$ cat src/rtl/sram_port_ctrl.sv
// sram_port_ctrl: request-side controller for one 1R1W byte-masked SRAM macro.
//
// Requests arrive on a valid/ready port. Writes go straight to the macro's W0
// pins in the fire cycle and produce no response. Reads drive R0 in the fire
// cycle. The macro returns data one cycle later, and that data is pushed into a
// small response FIFO. Reads are admitted only while a FIFO slot is reserved
// for them, so stalling the response port never drops data.
//
// Ports:
//   clock, reset_n        clock (also the macro clock), async active-low reset
//   req_valid/ready       request handshake
//   req_write             1 = write, 0 = read
//   req_addr/data/mask    word address, write data, byte enables
//   rsp_valid/ready       response handshake
//   rsp_data              FIFO head, read data
//   mem_W0_*              macro write port (en, addr, data, mask)
//   mem_R0_*              macro read port (en, addr, data returned next cycle)
//   busy                  a read is in flight or responses are buffered
module sram_port_ctrl #(
  parameter int ADDR_W    = 10,
  parameter int DATA_W    = 32,
  parameter int MASK_W    = DATA_W / 8,
  parameter int RSP_DEPTH = 3
) (
  input  logic              clock,
  input  logic              reset_n,
  input  logic              req_valid,
  output logic              req_ready,
  input  logic              req_write,
  input  logic [ADDR_W-1:0] req_addr,
  input  logic [DATA_W-1:0] req_data,
  input  logic [MASK_W-1:0] req_mask,
  output logic              rsp_valid,
  input  logic              rsp_ready,
  output logic [DATA_W-1:0] rsp_data,
  output logic              mem_W0_en,
  output logic [ADDR_W-1:0] mem_W0_addr,
  output logic [DATA_W-1:0] mem_W0_data,
  output logic [MASK_W-1:0] mem_W0_mask,
  output logic              mem_R0_en,
  output logic [ADDR_W-1:0] mem_R0_addr,
  input  logic [DATA_W-1:0] mem_R0_data,
  output logic              busy
);

  localparam int PTR_W = (RSP_DEPTH > 1) ? $clog2(RSP_DEPTH) : 1;
  localparam int CNT_W = $clog2(RSP_DEPTH + 1);

  localparam logic [PTR_W-1:0] LAST_PTR  = PTR_W'(RSP_DEPTH - 1);
  localparam logic [CNT_W-1:0] FULL_CNT  = CNT_W'(RSP_DEPTH);
  localparam logic [CNT_W:0]   DEPTH_EXT = (CNT_W + 1)'(RSP_DEPTH);

  logic [DATA_W-1:0] fifo_mem [RSP_DEPTH];
  logic [PTR_W-1:0]  head;
  logic [PTR_W-1:0]  tail;
  logic [CNT_W-1:0]  fifo_count;
  logic              rd_pending;

  logic              fire;
  logic              enq;
  logic              deq;
  logic [CNT_W:0]    credits_used;

  // A slot is spoken for as soon as the read is in flight, so the credit check
  // counts the pending read together with buffered entries. Only registered
  // state feeds req_ready, which keeps it free of combinational paths from the
  // request or response handshakes.
  always_comb begin
    credits_used = {1'b0, fifo_count} + {{CNT_W{1'b0}}, rd_pending};
    req_ready    = reset_n & (credits_used < DEPTH_EXT);
    fire         = req_valid & req_ready;
  end

  always_comb begin
    mem_W0_en   = fire & req_write & (|req_mask);
    mem_W0_addr = req_addr;
    mem_W0_data = req_data;
    mem_W0_mask = req_mask;
    mem_R0_en   = fire & ~req_write;
    mem_R0_addr = req_addr;
  end

  always_comb begin
    enq       = rd_pending;
    rsp_valid = (fifo_count != '0);
    deq       = rsp_valid & rsp_ready;
    rsp_data  = fifo_mem[head];
    busy      = rd_pending | rsp_valid;
  end

  function automatic logic [PTR_W-1:0] ptr_inc(input logic [PTR_W-1:0] p);
    return (p == LAST_PTR) ? '0 : p + 1'b1;
  endfunction

  always_ff @(posedge clock or negedge reset_n) begin
    if (!reset_n) begin
      rd_pending <= 1'b0;
      head       <= '0;
      tail       <= '0;
      fifo_count <= '0;
    end else begin
      rd_pending <= mem_R0_en;
      if (enq) tail <= ptr_inc(tail);
      if (deq) head <= ptr_inc(head);
      case ({enq, deq})
        2'b10:   fifo_count <= fifo_count + 1'b1;
        2'b01:   fifo_count <= fifo_count - 1'b1;
        default: fifo_count <= fifo_count;
      endcase
    end
  end

  // Storage needs no reset; the count alone decides which entries are live.
  always_ff @(posedge clock) begin
    if (enq) fifo_mem[tail] <= mem_R0_data;
  end

  a_no_overflow: assert property (@(posedge clock) disable iff (!reset_n)
    !(enq && fifo_count == FULL_CNT));

endmodule

$ cat config.mk
export PLATFORM = asap7
export DESIGN_NAME = sram_port_ctrl
export DESIGN_NICKNAME = d
export VERILOG_FILES = /design/src/rtl/sram_port_ctrl.sv
export SDC_FILE = /design/constraint.sdc
export NUM_CORES = 1
export LEC_CHECK = 0
export BUFFER_PORTS_ARGS = -buffer_cell BUFx2_ASAP7_75t_R
export CAP_MARGIN = 5
export CORE_ASPECT_RATIO = 1.25
export CORE_MARGIN = 0.75
export CORE_UTILIZATION = 57
export CORNER = BC
export DETAILED_ROUTE_END_ITERATION = 6
export PLACE_DENSITY = 0.95
export SYNTH_ARGS = -nofsm -noshare
export SYNTH_HDL_FRONTEND = slang
export SYNTH_SLANG_ARGS = --single-unit
$ cat constraint.sdc
# times in ps, capacitances in fF
create_clock -name clock -period 216 [get_ports clock]
set_input_delay 32.4 -clock clock [delete_from_list [all_inputs] [get_ports clock]]
set_output_delay 32.4 -clock clock [all_outputs]
set_load 1 [all_outputs]
### Word level (Yosys, flattened, before mapping)

Memories as Yosys holds them, arrays and structs flattened.
Index checks and enable logic that the tools add are counted.

* bits in registers: 7
* input bits: 83
* logic and storage cells: 31
* RAM bits: 96
* output and inout bits: 93
* memories: 1

* equal/unequal tests: 4
* $lt $le $gt $ge: 1
* reductions and logical operators: 3
* bitwise logic cells: 8
* multiplexer cells: 5
* add/subtract/negate cells: 5

Memories
* fifo_mem: words 3, bits a word 32, rd ports 1, clocked after Yosys merged registers in 0, write ports 1, line 53 `logic [DATA_W-1:0] fifo_mem [RSP_DEPTH];`

Operator list (count)
* 2-bit by 1-bit adder with 2-bit output, second input constant: 3
* 1-bit AND: 6
* 2-bit == test, second input constant: 3
* 2-bit 2-to-1 mux: 2
* 2-bit one-hot mux with 2 select lines: 1
* 2-bit nonzero test: 2
* 4-bit OR reduction: 1
* 2-bit by 1-bit adder with 3-bit output: 1
* 3-bit by 2-bit < comparator with 1-bit output, second input constant: 1
* 2-bit by 1-bit == test with 1-bit output, second input constant: 1
* 1-bit 2-to-1 mux: 2
* 2-bit by 1-bit subtractor with 2-bit output, second input constant: 1
* 1-bit NOT: 1
* 1-bit bitwise OR: 1

### Depth between registers and ports, before layout

Gate-level depths: netlist of run 1.

* depth after elaboration: 6
* gate-level depth with buffers: 5
* mapped depth without buffers: 3

### Least setup slack after synthesis of run 1

OpenSTA, ideal clock, no wires.

* path kind: flip-flop to output port
* start: register head[0]
* end: output rsp_data[15]
* data required time: 183.6 ps
* data arrival time: 128.3 ps
* slack: 55.3 ps
* cell stages (with the launch flop): 5
* buffers on the path: 2
* cell sequence: DFFASRHQNx1 BUFx6f BUFx2 OA211x2 AO21x2

* longest elaborated chain between the ends: 1

RTL lines
* start, declared: line 54 `logic [PTR_W-1:0] head;`
* start signal, assigned: line 104 `if (deq) head <= ptr_inc(head);`
* memory 3 x 32 bit
* end, declared: line 35 `output logic [DATA_W-1:0] rsp_data,`

Every way passes these cells.

### Worst setup path after layout of run 1

* start: register head[0]
* end: output rsp_data[12]

The elaborated chain is that of the path after synthesis.

==> flow_summary.ini, run 1 <==
[placement]
placedCellCount = 714
port_buffers = 81
place_hpwl_um = 968
gp_congestion = 0.5473

[outcome]
outcome = finished with violations
violations = negative setup slack

[final_layout]
multi_input_area_um2 = 31.92
seqCellArea_um2 = 30.65
nets = 732
nFillCells = 631
final_cell_mix = 100 x INVx1, 96 x DFFHQNx1, 66 x OR4x1
mostFrequentLayoutCell = INVx1
drive_above_1_share_pct = 42.66
antenna_cells = 0
layout.cells.non_filler = 748
syn2layout_area_growth_pct = 8.612

[setup_path]
startpoint = head[0]
cp.required_ps = 184
rrSetupSlack_ps = 32
rr_endpoint = fifo_mem[0][15]
cp.arrival_ps = 201
r2r-start = tail[1]
worstSetupStartpointType = flop
r2r_cells = 3
critPathCaptureType = primary output
crit_end = rsp_data[12]
path_class = reg -> out
crit_fanout = 8

[clock_network]
clk_latency_ps = 50
cts_buffer_depth = 2
clock-sinks = 103
htreeDepth = 3
cts.clk_slew.worst_paths_ps = 23
root_buffer = BUFx4
cts_tree = done
numCtsBuffers = 9

[grt]
grt_pass1_wl_mm = 2.546
overflow = 0
m4_usage_pct = 3.156
grt-busiest-layer = M2
grt_pass1_vias = 5329
grt_util_m3_pct = 24.06
grt_max_degree = 67
grt_use_m2_pct = 24.90
grt_use_total_pct = 11.40

[yosys]
synth_async_sr_flop_share_pct = 6.796
synthesis.area_um2 = 76.02
avgSynthCellArea_um2 = 0.1209
synth_area_leaders = DFFHQNx1 37%, OR4x1 8.9%, OA21x2 8.6%, BUFx2 8.4%, INVx1 5.8%
synth.distinct_cells = 27
ys_ff_latch = 103
yosysSeqAreaShare_pct = 40.31
yosysTopAreaCell = DFFHQNx1
ys_warn_count = 1
synth_top_cell_area_share_pct = 36.82
syn_inst = 629
ys.flop_type = DFFHQNx1

[route]
vias_per_cell = 7.515
firstDrtPassIters = 4
wl_per_cell_um = 2.107
drc = 0
drt_iter0_markers = 146
wirelength_mm = 1.576
ant_nets = 0
vias = 5621

[pwr]
powerDensity_mw_per_mm2 = 50480
vdd_ir_drop_max_mv = 18.16
finalPower_uw = 4168
p_leak_uw = 0.04734

[sta]
hold_viol = 0
clock_skew_ps = 3.844
grt_setup_unrepaired = true
fin_crit_ps = 233.0
slew_headroom_pct = 69.27
worst_slew_pin_slew_ps = 98.34
period_share_pct = 107.9
maxSlewViolCount = 0
clock.fmax_mhz = 4292
setup_ws_ps = -16.99
setup_violations = 32

[floorplan]
initial_core_util_pct = 58.08
die_w_um = 11.83
rows = 47
die_h_um = 14.41
ios = 176
die-area_um2 = 170.5
fp.coreArea_um2 = 130.9

[run]
cap_violations = 0

[min_path]
hold_class = in -> reg
## power by group
group          switching [uW]  internal (uW)
clock                     258            277
combinational             932           1170
sequential                167           1370
## area by class of cell
type / instances / area share, %
sequential: 103 / 37.12
clock buffer: 13 / 2.596
inverter: 103 / 5.545
tap: 94 / 3.320
clock inverter: 3 / 0.3708
timing repair buffer: 114 / 12.03
tie: 7 / 0.3708
multi-input combinational: 311 / 38.65
## cells by family (layout without fill, tap and decap cells)
kind of cell,Yosys count,count (layout),share of synthesized area [%]
flip-flops,103,103,40.31
AO/OA/AOI/OAI,168,168,22.69
AND/OR/NAND/NOR,141,141,18.64
XOR/XNOR,2,2,0.4219
buffers and inverters,214,233,17.87
other,1,7,0.05754
## synthesized netlist by cell type (2+ instances only)
master	n
AND3x1	2
AND3x4	2
AND4x1	35
AO21x1	29
AO21x2	39
BUFx2	88
BUFx3	14
BUFx4f	2
BUFx6f	6
DFFASRHQNx1	7
DFFHQNx1	96
INVx1	100
INVx2	2
NAND2x1	33
OA211x2	33
OA21x2	64
OAI21x1	2
OR4x1	66
## registers in the layout (all words and copies together) (netlist names)
name	cells
enq	1
tail	2
fifo_count	2
head	2
fifo_mem	96
## per-layer routing
| layer | up-vias | wire, um |
|---|---|---|
| M1 | 2116 | - |
| M3 | 419 | 815 |
| M6 | 0 | 7 |
| M5 | 39 | 52 |
| M7 | - | 0 |
| M4 | 121 | 190 |
| M2 | 2926 | 509 |
## worst max-delay path, cell delays in order, from the launching register on
cell,delay (ps)
DFFASRHQNx1,49
BUFx3,21
BUFx12f,16
NAND2x1,8
OA211x2,26
AO21x1,16
BUFx3,13
## stage by stage
stage	instance area, um2	hold slack, ps	setup slack [ps]	utilization (%)	setup TNS (ps)
floorplan	76.28	15.50	55.31	-	0
global placement	77.46	37.71	33.68	59.18	0
detailed placement	77.46	37.60	32.64	59.18	0
CTS	82.16	1.040	-14.25	62.77	-415.9
global route	82.57	5.844	-21.43	63.08	-638.3
finish	82.57	7.379	-16.99	63.08	-454.2
## worst min path at each step
stage                    startpoint               to  slack, ps  cells past startpoint
global route        mem_R0_data[24]  fifo_mem[0][24]          6                      3
CTS                         reset_n              enq          1                      3
floorplan                   reset_n              enq         15                      0
detailed placement          reset_n    fifo_count[1]         38                      1
global placement            reset_n    fifo_count[1]         38                      1
finish              mem_R0_data[26]  fifo_mem[0][26]          7                      3
## repair_timing
action                     in CTS  in global routing
setup buffers                   6                  2
resized for setup              42                  5
hold buffers                    4                  1
setup endpoints to repair      35                 35
gates cloned                    5                  0
hold endpoints to repair        8                  1
pin swaps                       4                  3
Note: power is estimated with default switching activity, not from simulation.
==> run 2: changes to the inputs <==
CORE_UTILIZATION = 29   (was 57)
PLACE_DENSITY = 0.61   (was 0.95)
==> run 2 against run 1 <==
  * The flow still finishes with violations (negative setup slack)
  * Critical path depth unchanged
  * Worst hold slack got worse by 6.8 ps
  * Clock skew decreased by 0.33 ps
  * Non-clock buffer count decreased by 3
  * Final area increased by 0.69%
  * Count of clock-buffer cells in the layout decreased by 4
  * Clock power decreased by 21%
  * Sequential power about the same
  * Sequential share of layout area decreased by 0.25 points
  * Worst setup slack got worse by 2.8 ps
  * Critical endpoint is now rsp_data[22]
  * Critical path type unchanged
==> flow_summary.ini, run 2 (synthesis gave the netlist of run 1 again) <==
[final_layout]
largest_reg_flops = 96
nFillCells = 1225
seqCellArea_um2 = 30.65
final_cell_mix = 100 x INVx1, 96 x DFFHQNx1, 66 x OR4x1
regMostFlops = fifo_mem
drive_above_1_share_pct = 42.55
mostFrequentLayoutCell = INVx1
syn2layout_area_growth_pct = 9.360
multi_input_area_um2 = 31.97
antenna_cells = 0
fin_area_um2 = 83.14
nets = 729

[floorplan]
initial_core_util_pct = 29.48
rows = 66
die_w_um = 15.98
fp.coreArea_um2 = 257.9
die_h_um = 19.60
die-area_um2 = 313.2
ios = 176

[clock_network]
numCtsBuffers = 9
htreeDepth = 3
cts_tree = done
clock-sinks = 103
cts.clk_slew.worst_paths_ps = 26
cts_buffer_depth = 2
clk_latency_ps = 50
root_buffer = BUFx4

[setup_path]
crit_fanout = 8
worstSetupStartpointType = flop
cp.arrival_ps = 203
path_class = reg -> out
critPathCaptureType = primary output
cp_slowest_cell = DFFASRHQNx1
crit_family = flip-flops
cp.required_ps = 184
rrSetupSlack_ps = 39
r2r_cells = 3
worstPathCellList = BUFx6f -> BUFx12f -> NAND2x1 -> OA211x2 -> AO21x2 -> BUFx2
r2r-start = tail[1]
slowest_delay_ps = 49
crit_buf_inv = 3
rr_endpoint = fifo_mem[1][17]

[pwr]
vdd_ir_drop_max_mv = 9.818
powerDensity_mw_per_mm2 = 48760
p_leak_uw = 0.04640

[outcome]
violations = negative setup slack
outcome = finished with violations

[sta]
fin_hold_ws_ps = 0.6017
hold_viol = 0
setup_ws_ps = -19.80
grt_setup_unrepaired = true
fin_crit_ps = 235.8
clock.fmax_mhz = 4241
worst_slew_pin_slew_ps = 97.18
period_share_pct = 109.2
maxSlewViolCount = 0
slew_headroom_pct = 69.63
clock_skew_ps = 3.512
setup_violations = 32

[route]
dr_wl_m4_um = 138
wl_per_cell_um = 2.221
firstDrtPassIters = 3
wl_m2_um = 673
ant_nets = 0
vias_per_cell = 6.916
drt_iter0_markers = 66
vias = 5415
detailroute.wirelength.m3_um = 855
drc = 0
highest_layer = M6
wirelength_mm = 1.739

[placement]
gp_congestion = 0.5293
port_buffers = 81
placed_area_um2 = 78.86
place_hpwl_mm = 1.095
dpl_worst_slack_ps = 36.11

[min_path]
hold_class = in -> async

[grt]
grt_use_total_pct = 6.663
overflow = 0
grt_pass1_wl_mm = 2.668
grt_max_degree = 67
grt_pass1_vias = 5024

[run]
cap_violations = 0
==> run 2: metal layers <==
layer  global-route usage [%]  up-vias
M7                          0        -
M6                     0.1813        0
M5                      2.120       19
M4                      1.983      132
M3                      13.71      266
M2                      14.42     2888
M1                          -     2110
==> run 2: how the worst max path moves through the flow <==
stage / startpoint / to / slack [ps] / depth (start not counted)
after floorplan: head[0] / rsp_data[15] / 55 / 4
after global placement: head[1] / rsp_data[19] / 37 / 4
after detailed placement: head[1] / rsp_data[19] / 36 / 4
after CTS: head[0] / rsp_data[31] / -18 / 6
after global routing: head[0] / rsp_data[31] / -26 / 6
final: head[0] / rsp_data[22] / -20 / 6
==> run 2: layout make-up <==
| cell class | count | share of cell area (%) |
|---|---|---|
| Tap cell | 132 | 4.630 |
| Clock inverter | 7 | 1.385 |
| Inverter | 103 | 5.507 |
| Tie cell | 7 | 0.3683 |
| Multi-Input combinational cell | 311 | 38.46 |
| Sequential cell | 103 | 36.86 |
| Timing Repair Buffer | 111 | 11.68 |
| Clock buffer | 9 | 1.105 |
==> run 2: what timing repair did <==
action,in CTS,in global routing
endpoints found under the setup margin,35,32
hold buffers,4,0
setup buffers,4,0
gates cloned,5,0
hold endpoints to repair,8,0
gates resized for setup,37,5
pin swaps,2,1
==> run 2: power breakdown <==
group	internal [uW]	switching [uW]
Combinational	1160	943
Sequential	1370	163
Clock	132	290
==> run 2: through the flow <==
step	instances	power (uW)	TNS [ps]	util, %
final	783	4053	-528.8	32.24
after global routing	783	4198	-742.8	32.24
after CTS	783	4058	-509.2	32.16
after detailed placement	754	3503	0	30.58
after global placement	754	3501	0	30.58
after floorplan	635	3164	0	-
==> run 2: tightest hold or removal path, delay by kind of cell <==
| family | cells | cell delay (ps) |
|---|---|---|
| buffers and inverters | 3 | 44 |
==> run 3: changes to the inputs <==
SETUP_SLACK_MARGIN = 10.0   (was default)
==> run 3 against run 2 <==
  * Sequential share of layout area is 0.14 points lower
  * Maximum frequency decreased by 0.75%
  * Die area is the same
  * Cell count increased by 0.26%
  * Worst setup slack got worse by 1.8 ps
  * Critical path depth did not move
  * Power up 0.17%
  * Clock power barely moved
  * Largest cell class unchanged
  * The run ends with negative hold slack, negative setup slack unresolved
  * First-iteration DRC count rose by 7.6%
  * Worst hold slack worse by 2.2 ps
  * Combinational power about the same
==> flow_summary.ini, run 3 (synthesis gave the netlist of run 1 again) <==
[route]
vias_per_cell = 6.994
ant_nets = 0
vias = 5490
drt_iter0_markers = 71
drc = 0
wirelength_mm = 1.774
wl_per_cell_um = 2.260
firstDrtPassIters = 3

[grt]
grt_max_degree = 67
grt_pass1_wl_mm = 2.697
grt_use_total_pct = 6.759
overflow = 0
grt_pass1_vias = 5025

[clock_network]
cts_tree = done
htreeDepth = 3
cts_buffer_depth = 2
clk_latency_ps = 50
root_buffer = BUFx4
numCtsBuffers = 9
clock-sinks = 103
cts.clk_slew.worst_paths_ps = 29

[sta]
fin_setup_tns_ps = -583.6
fin_crit_ps = 237.6
grt_setup_unrepaired = true
fin_hold_ws_ps = -1.565
setup_ws_ps = -21.59
clock_skew_ps = 3.330
slew_headroom_pct = 69.74
clock.fmax_mhz = 4209
hold_viol = 2
worst_slew_pin_slew_ps = 96.85
maxSlewViolCount = 0
setup_violations = 32
period_share_pct = 110.0

[pwr]
vdd_ir_drop_max_mv = 9.858
p_leak_uw = 0.04698
powerDensity_mw_per_mm2 = 48660

[floorplan]
fp.coreArea_um2 = 257.9
die_w_um = 15.98
die-area_um2 = 313.2
die_h_um = 19.60
rows = 66
ios = 176
initial_core_util_pct = 29.48

[placement]
port_buffers = 81
placed_area_um2 = 78.86
dpl_worst_slack_ps = 36.11
gp_congestion = 0.5293
place_hpwl_mm = 1.095

[setup_path]
crit_family = flip-flops
crit_fanout = 8
worstSetupStartpointType = flop
cp.arrival_ps = 205
slowest_delay_ps = 49
cp.required_ps = 184
worstPathCellList = BUFx6f -> BUFx12f -> NAND2x1 -> OA211x2 -> AO21x2 -> BUFx2
r2r_cells = 4
path_depth = 6
critPathCaptureType = primary output
cp_slowest_cell = DFFASRHQNx1
path_class = reg -> out
crit_buf_inv = 3

[min_path]
hold_class = in -> async

[final_layout]
largest_reg_flops = 96
fin_area_um2 = 83.44
nFillCells = 1226
nets = 731
mostFrequentLayoutCell = INVx1
antenna_cells = 0
syn2layout_area_growth_pct = 9.762
drive_above_1_share_pct = 42.73
final_cell_mix = 100 x INVx1, 96 x DFFHQNx1, 66 x OR4x1
regMostFlops = fifo_mem

[outcome]
outcome = finished with violations
violations = negative hold slack, negative setup slack

[run]
cap_violations = 0
run 3: changes by cell type in the layout (fill, tap and decap cells not counted), sizes merged:
cell,before,now
BUF,120,122
run 3: worst paths after layout:
path | end | start | slack, ps
worst min-delay path | head[0] | reset_n | -2
min in group clock | enq | req_valid | 5
worst max-delay path | rsp_data[22] | head[0] | -22
max in group asynchronous | tail[0] | reset_n | 200
worst max register to register | fifo_mem[0][30] | enq | 28
worst min register to register | fifo_mem[1][1] | fifo_mem[1][1] | 46
run 3: repair_timing:
item / in CTS / in global routing
hold buffers: 2 / 0
cloned: 6 / 0
pin swaps: 5 / 2
resized for setup: 40 / 5
hold endpoints to repair: 7 / 0
setup buffers: 6 / 1
setup endpoints to repair: 36 / 35
run 3: final cells by class:
cell class | count | area [um2] | area share, %
tie cells | 7 | 0.3062 | 0.3669
repair buffers | 113 | 10.02 | 12.00
multi-input cells | 311 | 31.97 | 38.32
well taps | 132 | 3.849 | 4.613
clock buffers | 9 | 0.9185 | 1.101
inverters | 103 | 4.578 | 5.487
clock inverters | 7 | 1.152 | 1.380
flip-flops and latches | 103 | 30.65 | 36.73
run 3: layer usage:
layer | wire, um | vias to the layer above | GRT usage (%) | share of wire (%)
M1 | - | 2114 | - | -
M2 | 687 | 2935 | 14.61 | 39
M3 | 873 | 280 | 13.97 | 49
M4 | 140 | 142 | 1.983 | 7.9
M5 | 70 | 19 | 2.120 | 3.9
M6 | 2 | 0 | 0.1813 | 0.11
M7 | 0 | - | 0 | 0
run 3: through the flow:
| stage | utilization, % | cells | power, uW |
|---|---|---|---|
| finish | 32.36 | 785 | 4060 |
| floorplan | - | 635 | 3164 |
| detailed placement | 30.58 | 754 | 3503 |
| global placement | 30.58 | 754 | 3501 |
| global route | 32.36 | 785 | 4201 |
| CTS | 32.24 | 784 | 4060 |
run 3: where the power goes:
part / switching, uW / leakage [uW] / internal, uW
clock: 291 / 0.00132 / 132
combinational: 946 / 0.0302 / 1160
sequential: 163 / 0.0154 / 1370
run 3: worst reg2reg max path, stage by stage, from the launching register on:
cell and delay (ps):
DFFASRHQNx1 54, BUFx3 21, BUFx3 17, OR3x2 60, AO21x2 37
